## config.mk

```make
export PLATFORM = asap7
export DESIGN_NAME = uart
export DESIGN_NICKNAME = d
export VERILOG_FILES = /design/src/rtl/uart_pkg.sv /design/src/rtl/uart_sync.sv /design/src/rtl/uart.sv
export SDC_FILE = /design/constraint.sdc
export NUM_CORES = 1
export LEC_CHECK = 0
export ABC_AREA = 1
export BUFFER_PORTS_ARGS = -buffer_cell BUFx2_ASAP7_75t_R
export CORE_MARGIN = 2
export CORE_UTILIZATION = 50
export CORNER = BC
export DETAILED_ROUTE_END_ITERATION = 12
export PLACE_DENSITY = 0.71
export SLEW_MARGIN = 20
export SYNTH_ARGS = -nofsm -noshare
export SYNTH_HDL_FRONTEND = slang
export SYNTH_SLANG_ARGS = --single-unit
```

## constraint.sdc

```tcl
# times in ps, capacitances in fF
create_clock -name clk -period 160 [get_ports clk]
set_input_delay 32 -clock clk [delete_from_list [all_inputs] [get_ports clk]]
set_output_delay 32 -clock clk [all_outputs]
set_load 2 [all_outputs]
```

## src/rtl/uart_pkg.sv

```systemverilog
// Shared types and constants for the 8N1 serial receiver.
`timescale 1ns/1ps
package uart_pkg;
  typedef enum logic [1:0] {IDLE, START, DATA, STOP} state_t;
  localparam int DATA_BITS = 8;
  localparam logic IDLE_LEVEL = 1'b1;
endpackage

```

## src/rtl/uart_sync.sv

```systemverilog
// Multi-flop synchroniser for the asynchronous receive line; resets to idle level.
`timescale 1ns/1ps
module uart_sync
  import uart_pkg::*;
#(
  parameter int SYNC_STAGES = 2
) (
  input  logic clk,
  input  logic rst,
  input  logic d,
  output logic q
);
  logic [SYNC_STAGES-1:0] chain;

  always_ff @(posedge clk or negedge rst) begin
    if (!rst) chain <= {SYNC_STAGES{IDLE_LEVEL}};
    else      chain <= {chain[SYNC_STAGES-2:0], d};
  end

  assign q = chain[SYNC_STAGES-1];
endmodule

```

## src/rtl/uart.sv

```systemverilog
// 8N1 receiver: edge-detected start, mid-bit sampling, byte held on out until next good frame.
`timescale 1ns/1ps
module uart
  import uart_pkg::*;
#(
  parameter int CLKS_PER_BIT = 1,
  parameter int SYNC_STAGES  = 2
) (
  input  logic       clk,
  input  logic       rst,
  input  logic       info,
  output logic [7:0] out
);
  localparam logic [15:0] HALF = 16'((CLKS_PER_BIT - 1) / 2);
  localparam logic [15:0] LAST = 16'(CLKS_PER_BIT - 1);
  localparam logic [2:0]  LAST_BIT = 3'(DATA_BITS - 1);

  logic                 info_s, prev_s;
  state_t               state;
  logic [15:0]          cnt;
  logic [2:0]           bit_idx;
  logic [DATA_BITS-1:0] sr;

  uart_sync #(.SYNC_STAGES(SYNC_STAGES)) u_sync (
    .clk (clk),
    .rst (rst),
    .d   (info),
    .q   (info_s)
  );

  always_ff @(posedge clk or negedge rst) begin
    if (!rst) begin
      prev_s  <= IDLE_LEVEL;
      state   <= IDLE;
      cnt     <= '0;
      bit_idx <= '0;
      sr      <= '0;
      out     <= '0;
    end else begin
      prev_s <= info_s;
      case (state)
        IDLE: begin
          // Only a true high-to-low transition opens a frame.
          if (prev_s && !info_s) begin
            bit_idx <= '0;
            if (HALF == 16'd0) begin
              state <= DATA;
              cnt   <= '0;
            end else begin
              state <= START;
              cnt   <= 16'd1;
            end
          end
        end
        START: begin
          if (cnt != HALF) begin
            cnt <= cnt + 16'd1;
          end else if (!info_s) begin
            state   <= DATA;
            cnt     <= '0;
            bit_idx <= '0;
          end else begin
            state <= IDLE;
            cnt   <= '0;
          end
        end
        DATA: begin
          if (cnt == LAST) begin
            sr[bit_idx] <= info_s;
            cnt         <= '0;
            bit_idx     <= bit_idx + 3'd1;
            if (bit_idx == LAST_BIT) state <= STOP;
          end else begin
            cnt <= cnt + 16'd1;
          end
        end
        STOP: begin
          if (cnt == LAST) begin
            // A low stop bit is a framing error: the byte is dropped.
            if (info_s) out <= sr;
            cnt   <= '0;
            state <= IDLE;
          end else begin
            cnt <= cnt + 16'd1;
          end
        end
        default: begin
          state <= IDLE;
          cnt   <= '0;
        end
      endcase
    end
  end
endmodule

```

==> out/results.txt, run 1 <==
Status: complete, but fails checks
Failing checks: negative setup slack
CTS root buf: BUFx2
Fin crit period: 180 ps
Max VDD drop: 8.43 mV
M2 wire length: 249 µm
Least-Margin Pin Slew: 69.3 ps
Detailed Routing Iterations Pass 1: 2
Initial core utilization: 0.516
Largest family of logic cells by synthesized area: simple AND/OR/NAND/NOR gates
I/O pin total: 11
Worst-Skew Late Latency: 41 ps
CP max FO: 4
Post-route ant nets: 0
CP arrival: 217 ps
Share of cells above drive strength 1: 0.365
PwrDens: 26200 nW/µm²
Fin crit share: 1.12
First-pass GRT wire length: 1.12 mm
Mapped Cells: 266
Number of nets in the layout: 383
CP Capture Type: flop
Area Growth Syn to Fin: 32.1%
Final worst clock skew: 3.96 ps
WL M3: 337 µm
Pin count of the biggest net entering global routing: 20
Via/cell ratio: 5.67
Worst hold-check path type: in2async
GP Congestion: 0.549
CTS tree: built
Post-Route WL: 639 µm
Synthesized area per cell: 0.139 µm²
Xor/xnor share of the synthesized area: 0.0304
Cell area after technology mapping: 36.9 µm²
Post-synth top area share: 0.411
Crit-path slowest cell: DFFASRHQNx1
Cell taking the most area after synthesis: DFFASRHQNx1
Worst EP required: 197 ps
Detailed Place HPWL: 477 µm
Number of DRC markers in iteration 0: 34
Simple-gate share of the synthesized area: 0.350
PnR worst setup slack: -19.6 ps
Total track usage: 0.0527
Synth unique cells: 27
Adder-Cell Fraction of Synth Area: 0
H-tree depth: 2
Vias in the first global route: 2465
Reg2reg start: cnt[1]$_DFFE_PN0P_
Antenna diode count: 0
FF-to-FF path depth: 8
Die Area: 158 µm²
Synthesis warning total: 1
Commonest non-fill, non-tap cell in the layout: BUFx3
Seq/Total Area, Yosys: 0.411
Final Max Slew Viols: 0
Top cells by area, synth: DFFASRHQNx1, NOR2x1, NAND2x1, INVx1, OAI21x1
# setup viols final: 37
Worst path cell trace: NAND2x1, NOR2x1, NAND2x2, NOR2x2, NAND2x2, NOR2x2, AOI21x1, NOR2x1
M4 WL: 43 µm
Max Clock Freq: 5570 MHz
Die width: 12.6 µm
Die Y-Extent: 12.6 µm
DRC violations left: 0
Yosys reg bits: 40
Worst-path clk slew: 30 ps
Worst slew margin: 0.783
FP Rows: 31
Num CTS Buffers: 5
Core box area: 71.4 µm²
Crit start category: flop
Area fraction in compound gates after synthesis: 0.123
Biggest cell delay along the critical path: 52 ps
CTS Buffer Depth: 2
Clock sink count: 40
GRT Residual Overflow: 0
Hold_ws: 6.76 ps
Hold Vio Cnt, Final: 0
Max cap viols: 0
Wire per inst: 1.44 µm
Via Count: 2511
Most frequent cells in the layout: BUFx3, INVx1, DFFASRHQNx1, TIEHIx1, NAND2x1
Tot Pwr: 1.27 mW
Leakage power: 29.7 nW
RSZ-0062 raised after global routing: yes
Crit. Startpoint: cnt[1]$_DFFE_PN0P_
CP Class: reg2reg
Number of port buffers: 10
## kinds of logic (layout without fill, tap and decap cells)
logic type	after synthesis	in the layout
buf+inv	54	129
other cells	1	40
simple gates	124	125
xor+xnor	7	7
flops	40	40
compound gates	40	40
## report_power, final
part / internal [mW] / total, mW / switching, mW
clock network: 0.0929 / 0.230 / 0.137
registers: 0.366 / 0.415 / 0.0486
logic: 0.240 / 0.630 / 0.390
total: 0.699 / 1.27 / 0.576
## path summary, 6_finish.rpt
| check | slack, ps | endpoint |
|---|---|---|
| max in group asynchronous | 100 | out[6]$_DFFE_PN0P_ |
| min in group clk | 11 | u_sync.chain[0]$_DFF_PN1_ |
| min reg2reg | 32 | u_sync.chain[1]$_DFF_PN1_ |
| max | -20 | sr[0]$_DFFE_PN0P_ |
| min | 7 | sr[6]$_DFFE_PN0P_ |
| max reg2reg | -20 | sr[0]$_DFFE_PN0P_ |
## repair_timing
action                                 4_1_cts  5_1_grt
hold buffers                                 3        0
setup buffers                               15        1
setup endpoints to repair                   37       37
endpoints found under the hold margin       15        0
pin swaps                                   35        7
gates resized for setup                     27        3
cloned                                       1        0
## state kept, by name, indices dropped and copies added (netlist names)
name          cells
bit_idx           3
cnt              16
out               8
prev_s            1
sr                8
state             2
u_sync.chain      2
## metal layers
metal	global-route usage	part of all wire	up-vias
M7	0	0	-
M3	0.114	0.53	101
M1	-	-	1014
M5	0.00905	0.014	0
M2	0.118	0.39	1385
M4	0.0120	0.067	11
M6	0	0	0
## critical path, delay by kind of cell, from the launching register on
family | cells | cell delay (ps)
DFF | 1 | 52
and+or+nand+nor | 7 | 109
AOI/OAI and AO/OA | 1 | 11
## Yosys cell counts
master        n
NAND2x1      33
OA21x2        2
BUFx3         1
OR4x1         1
AO21x2        2
XNOR2x2       1
AOI21x1       9
INVx2         1
NAND2x2       9
BUFx2         1
NOR3x1        8
BUFx4f        1
NAND3x1       8
INVx1        44
OAI22x1       4
AND3x1       11
AND2x2        6
AO21x1        7
OR2x2         3
OAI21x1      16
BUFx6f        6
TIEHIx1       1
AND4x1        7
DFFASRHQNx1  40
XOR2x2        6
NOR2x1       34
NOR2x2        4
## through the flow
step,cell area (µm²),cells,setup slack (ps),utilization,TNS [ps]
finish,48.7,443,-19.6,0.682,-574
global route,48.7,443,-24.4,0.682,-770
CTS,48.5,442,-16.3,0.679,-469
detailed placement,44.3,415,-22.3,0.620,-417
global placement,44.3,415,-17.9,0.620,-335
floorplan,38.8,305,-21.2,-,-399
## cell type report
type	count	area [µm²]
inverter	45	2.10
multi-input combinational	172	20.2
fill	359	22.7
tap	62	1.81
clock buffer	6	0.598
tie	40	1.75
clock inverter	2	0.160
timing repair buffer	76	6.93
sequential	40	15.2
(Power assumes the default switching activity.)
==> inputs of run 2 (changes only) <==
CTS_BUF_LIST = BUFx8_ASAP7_75t_R   (was default)
==> run 2 against run 1 <==
Against the previous run:
- the run still ends with negative setup slack unresolved
- design area grew 0.15%
- total power grew 3.9%
- global-route usage is essentially flat
- first-iteration DRC count grew 12%
- largest cell class unchanged
==> out/results.txt, run 2 (same netlist as run 1, synthesis figures left out) <==
Status: complete, but fails checks
Failing checks: negative setup slack
CTS tree: built
Worst slew margin: 0.788 (+0.00465)
Largest register FFs: 16 (unchanged)
Tot Pwr: 1.32 mW (+3.9%)
Via/cell ratio: 5.66 (-0.19%)
Worst R2R End: cnt[0]$_DFFE_PN0P_
Hold Vio Cnt, Final: 0 (unchanged)
Combinational power share: 0.463 (-0.031)
Total track usage: 0.0524 (-0.000257)
CP Class: reg2reg
Number of nets in the layout: 381 (-0.52%)
Crit start category: flop
Max VDD drop: 10.2 mV (+21%)
Worst-Skew Late Latency: 37 ps (-4 ps)
Sw Share: 0.431 (-0.0208)
CTS Buffer Depth: 2 (unchanged)
Fillers: 361 (+0.56%)
I/O pin total: 11 (unchanged)
Worst hold-check path type: in2async
Detailed Routing Iterations Pass 1: 3 (+1)
CTS root buf: BUFx8
Commonest non-fill, non-tap cell in the layout: BUFx3
Reg2reg start: cnt[1]$_DFFE_PN0P_
Fin crit period: 176 ps (-3.24 ps)
Least-Margin Pin Slew: 67.8 ps (-1.49 ps)
Most frequent cells in the layout: BUFx3, INVx1, DFFASRHQNx1, TIEHIx1
CP arrival: 199 ps (-17 ps)
M2 usage: 0.117 (-0.00154)
Clock sink count: 40 (unchanged)
Clk pwr share: 0.221 (+0.040)
GP Congestion: 0.549 (unchanged)
Die Y-Extent: 12.6 µm (unchanged)
Sequential power share: 0.315 (-0.010)
Number of DRC markers in iteration 0: 38 (+12%)
Busiest grt layer: M2
Core box area: 71.4 µm² (unchanged)
GRT M4 Usage: 0.0125 (+0.000490)
Share of cells above drive strength 1: 0.364 (-0.000713)
FP Rows: 31 (unchanged)
Post-Route WL: 636 µm (-0.47%)
Area Growth Syn to Fin: 32.3%
Final Max Slew Viols: 0 (unchanged)
Leakage power: 30.0 nW (+0.89%)
GRT Residual Overflow: 0 (unchanged)
Setup tns final: -451 ps (+122 ps)
H-tree depth: 2 (unchanged)
Net switching power: 0.570 mW (-0.91%)
Max Clock Freq: 5670 MHz (+1.8%)
Die Area: 158 µm² (unchanged)
# setup viols final: 37 (unchanged)
Number of port buffers: 10 (unchanged)
Die width: 12.6 µm (unchanged)
Max cap viols: 0 (unchanged)
Post-route ant nets: 0 (unchanged)
Largest register by flop count: cnt
Via Count: 2495 (-0.64%)
Biggest regs: cnt x16, out x8, sr x8
Final worst clock skew: 1.77 ps (-2.19 ps)
RSZ-0062 raised after global routing: yes
Worst EP required: 183 ps (-14 ps)
Worst-path clk slew: 13 ps (-17 ps)
Fin crit share: 1.10 (-0.0203)
Wire per inst: 1.44 µm (about the same)
DRC violations left: 0 (unchanged)
PnR worst setup slack: -16.3 ps (+3.24 ps)
Detailed Place HPWL: 477 µm (unchanged)
CP Capture Type: flop
Antenna diode count: 0 (unchanged)
R2R setup slack: -16 ps (+3 ps)
PwrDens: 27200 nW/µm² (+3.7%)
First-pass GRT wire length: 1.12 mm (-0.36%)
Num CTS Buffers: 5 (unchanged)
Pin count of the biggest net entering global routing: 20 (unchanged)
FF-to-FF path depth: 7 (-1)
Initial core utilization: 0.516 (unchanged)
CP max FO: 6 (+2)
Cell-internal power: 0.754 mW (+7.8%)
Vias in the first global route: 2450 (-0.61%)
M3 usage: 0.114 (-0.000187)
## run 2: how the worst max path moves through the flow
stage | from | end | slack (ps) | cells past startpoint
after global routing | cnt[12]$_DFFE_PN0P_ | cnt[0]$_DFFE_PN0P_ | -21 | 7
after CTS | cnt[8]$_DFFE_PN0P_ | out[5]$_DFFE_PN0P_ | -12 | 8
after detailed placement | cnt[0]$_DFFE_PN0P_ | cnt[6]$_DFFE_PN0P_ | -22 | 8
after global placement | cnt[0]$_DFFE_PN0P_ | cnt[6]$_DFFE_PN0P_ | -18 | 8
final | cnt[1]$_DFFE_PN0P_ | cnt[0]$_DFFE_PN0P_ | -16 | 7
after floorplan | cnt[2]$_DFFE_PN0P_ | out[5]$_DFFE_PN0P_ | -21 | 8
## run 2: layout make-up
| class | instances | area [µm²] | share of cell area |
|---|---|---|---|
| Multi-Input combinational cell | 172 | 20.1 | 0.413 |
| Sequential cell | 40 | 15.2 | 0.311 |
| Timing Repair Buffer | 74 | 6.72 | 0.138 |
| Inverter | 45 | 2.11 | 0.0433 |
| Tap cell | 62 | 1.81 | 0.0371 |
| Tie cell | 40 | 1.75 | 0.0359 |
| Clock buffer | 5 | 0.875 | 0.0179 |
| Clock inverter | 3 | 0.219 | 0.00448 |
## run 2: routing by layer
| metal | vias to the layer above | part of all wire | routed length [µm] |
|---|---|---|---|
| M4 | 12 | 0.071 | 45 |
| M7 | - | 0 | 0 |
| M3 | 101 | 0.53 | 335 |
| M5 | 0 | 0.014 | 9 |
| M1 | 1011 | - | - |
| M6 | 0 | 0 | 0 |
| M2 | 1371 | 0.39 | 246 |
## run 2: what timing repair did
| item | 4_1_cts | 5_1_grt |
|---|---|---|
| hold buffers | 1 | 0 |
| endpoints found under the hold margin | 1 | 0 |
| setup buffers | 13 | 3 |
| endpoints found under the setup margin | 36 | 37 |
| gates resized for setup | 27 | 4 |
| pin swaps | 23 | 5 |
| cloned | 1 | 0 |
## run 2: through the flow
stage          instance area [µm²]  cells  worst slack (ps)  hold WS [ps]   util
2_1_floorplan                 38.8    305             -21.2          6.21      -
3_3_place_gp                  44.3    415             -17.9          31.8  0.620
3_5_place_dp                  44.3    415             -22.3          32.1  0.620
4_1_cts                       48.3    438             -12.0          3.36  0.677
5_1_grt                       48.8    441             -20.7          3.12  0.683
6_report                      48.8    441             -16.3          3.27  0.683
## run 2: power groups by stage
stage / sequential [mW] / combinational [mW] / clock (mW)
2_1_floorplan: 0.426 / 0.442 / 0
3_3_place_gp: 0.422 / 0.572 / 0
3_5_place_dp: 0.425 / 0.576 / 0
4_1_cts: 0.418 / 0.606 / 0.294
5_1_grt: 0.422 / 0.645 / 0.306
6_report: 0.418 / 0.614 / 0.293
## run 2: critical path: stages (launching register included)
cell	delay, ps
DFFASRHQNx1	48
NAND2x1	15
NOR2x1	13
NAND2x2	13
OAI21x1	22
BUFx6f	24
INVx6	9
OA21x2	16
==> inputs of run 3 (changes only) <==
CORE_ASPECT_RATIO = 1.4   (was default)
==> run 3 against run 2 <==
Against the previous run:
- the flow still finishes with violations (negative setup slack)
- global-route usage grew 0.29 points
- clock skew grew 0.16 ps
- clock power shrank 7.5%
- register-to-register slack is essentially flat
- non-clock buffer count grew 2
- setup slack gained 0.72 ps
- sequential share of layout area shrank 0.26 points
- largest cell class unchanged
==> out/results.txt, run 3 (same netlist as run 1, synthesis figures left out) <==
CP Capture Type: flop
DRC violations left: 0 (unchanged)
M4 WL: 36 µm (-20%)
Tot Pwr: 1.37 mW (+3.5%)
Leakage power: 29.7 nW (-0.89%)
Via/cell ratio: 5.43 (-4.1%)
Crit path depth: 7 (unchanged)
Setup tns final: -398 ps (+53.9 ps)
Most frequent cells in the layout: BUFx3, INVx1, DFFASRHQNx1, TIEHIx1, NAND2x1
FP Rows: 37 (+19%)
Wire per inst: 1.45 µm (+0.50%)
Total track usage: 0.0553 (+0.00290)
Number of port buffers: 10 (unchanged)
Num CTS Buffers: 5 (unchanged)
Max Clock Freq: 5690 MHz (+0.41%)
Pin count of the biggest net entering global routing: 17 (-15%)
Status: complete, but fails checks
Crit path buffers/inverters: 0 (-2)
RSZ-0062 raised after global routing: yes
Worst hold-check path type: in2async
Core box area: 71.7 µm² (+0.47%)
Final core utilization: 0.685 (+0.00250)
Commonest non-fill, non-tap cell in the layout: BUFx3
Post-Route WL: 658 µm (+3.5%)
# setup viols final: 37 (unchanged)
CP delay by family, top: simple AND/OR/NAND/NOR gates
Antenna diode count: 0 (unchanged)
WL M3: 388 µm (+16%)
Hold Vio Cnt, Final: 0 (unchanged)
Worst path cell trace: NAND2x2, NOR2x2, NAND2x2, NOR2x2, NAND3x1, NOR3x1, NOR2x1
FF-to-FF path depth: 7 (unchanged)
Die Y-Extent: 14.2 µm (+12%)
Post-route ant nets: 0 (unchanged)
Max cap viols: 0 (unchanged)
Detailed Place HPWL: 527 µm (+11%)
Number of nets in the layout: 383 (+0.52%)
Final worst clock skew: 1.93 ps (+0.157 ps)
H-tree depth: 2 (unchanged)
Worst-path clk slew: 12 ps (about the same)
Biggest cell delay along the critical path: 48 ps (about the same)
Die width: 11.3 µm (-11%)
PnR worst setup slack: -15.6 ps (+0.715 ps)
Biggest regs: cnt x16, out x8, sr x8
Worst R2R End: sr[6]$_DFFE_PN0P_
Clock sink count: 40 (unchanged)
Reg2reg start: cnt[9]$_DFFE_PN0P_
CTS Buffer Depth: 2 (unchanged)
Crit-path slowest cell: DFFASRHQNx1
Multi-input combinational cell area: 19.9 µm² (-1.3%)
Failing checks: negative setup slack
CTS tree: built
Detailed Routing Iterations Pass 1: 4 (+1)
CP arrival: 198 ps (about the same)
Largest register FFs: 16 (unchanged)
Initial core utilization: 0.514 (-0.00241)
Worst-Skew Late Latency: 37 ps (about the same)
Sequential cell area: 15.2 µm² (unchanged)
M2 wire length: 213 µm (-13%)
Number of DRC markers in iteration 0: 43 (+13%)
GP Congestion: 0.571 (+3.9%)
I/O pin total: 11 (unchanged)
Area Growth Syn to Fin: 33.4%
Crit start category: flop
Least-Margin Pin Slew: 66.7 ps (-1.09 ps)
Fin crit period: 176 ps (-0.715 ps)
First-pass GRT wire length: 1.12 mm (+0.54%)
Share of cells above drive strength 1: 0.358 (-0.00622)
Worst slew margin: 0.791 (+0.00340)
Fillers: 392 (+8.6%)
Fin crit share: 1.10 (-0.00447)
Final Max Slew Viols: 0 (unchanged)
Die Area: 159 µm² (+0.61%)
CTS root buf: BUFx8
CP Class: reg2reg
PwrDens: 27900 nW/µm² (+2.7%)
R2R setup slack: -16 ps (about the same)
Worst EP required: 182 ps (about the same)
CP max FO: 4 (-2)
Via Count: 2463 (-1.3%)
Largest register by flop count: cnt
Max VDD drop: 6.56 mV (-35%)
GRT Residual Overflow: 0 (unchanged)
Vias in the first global route: 2498 (+2.0%)
run 3: cell types whose count changed in the layout (fill, tap and decap cells not counted), sizes merged:
cell | before | now
BUF | 79 | 81
INV | 48 | 47
run 3: per-layer routing:
layer  global-route usage  part of all wire  vias to the layer above
M1                      -                 -                     1016
M2                 0.0973              0.32                     1362
M3                  0.133              0.59                       70
M4                 0.0148             0.055                       15
M5                 0.0205             0.029                        0
M6                      0                 0                        0
M7                      0                 0                        -
run 3: cell type report:
class / instances / share of cell area
clock buffer: 5 / 0.0178
clock inverter: 2 / 0.00208
inverter: 45 / 0.0412
multi-input combinational: 172 / 0.404
sequential: 40 / 0.308
tap: 74 / 0.0439
tie: 40 / 0.0356
timing repair buffer: 76 / 0.147
run 3: worst register-to-register path, stage delays in order, from the launching register on:
cell and delay (ps):
DFFASRHQNx1 48, NAND2x2 16, NOR2x2 11, NAND2x2 12, NOR2x2 21, NAND3x1 29
NOR3x1 16, NOR2x1 9
run 3: stage by stage:
step	hold WS, ps	cell area (µm²)	std cells	setup slack, ps
final	3.63	49.2	454	-15.6
after global routing	2.25	49.2	454	-22.6
after CTS	3.46	48.5	452	-13.8
after detailed placement	31.6	45.4	433	-16.3
after global placement	31.1	45.4	433	-14.1
after floorplan	6.21	38.8	305	-21.2
run 3: timing repair:
item                                    4_1_cts  5_1_grt
endpoints found under the setup margin       36       37
resized for setup                            17        7
hold buffers                                  1        0
cloned                                        1        0
pin swaps                                    23       17
setup buffers                                10        2
hold endpoints to repair                      1        0
run 3: how the worst max path moves through the flow:
stage	startpoint	to	slack (ps)
finish	cnt[9]$_DFFE_PN0P_	sr[6]$_DFFE_PN0P_	-16
global route	cnt[0]$_DFFE_PN0P_	sr[5]$_DFFE_PN0P_	-23
CTS	cnt[6]$_DFFE_PN0P_	sr[2]$_DFFE_PN0P_	-14
detailed placement	cnt[0]$_DFFE_PN0P_	cnt[6]$_DFFE_PN0P_	-16
global placement	cnt[4]$_DFFE_PN0P_	cnt[11]$_DFFE_PN0P_	-14
floorplan	cnt[2]$_DFFE_PN0P_	out[5]$_DFFE_PN0P_	-21
run 3: report_power, final:
group	total, mW	switching (mW)	internal, mW
Combinational	0.670	0.389	0.281
Sequential	0.429	0.0597	0.369
Clock	0.271	0.126	0.145
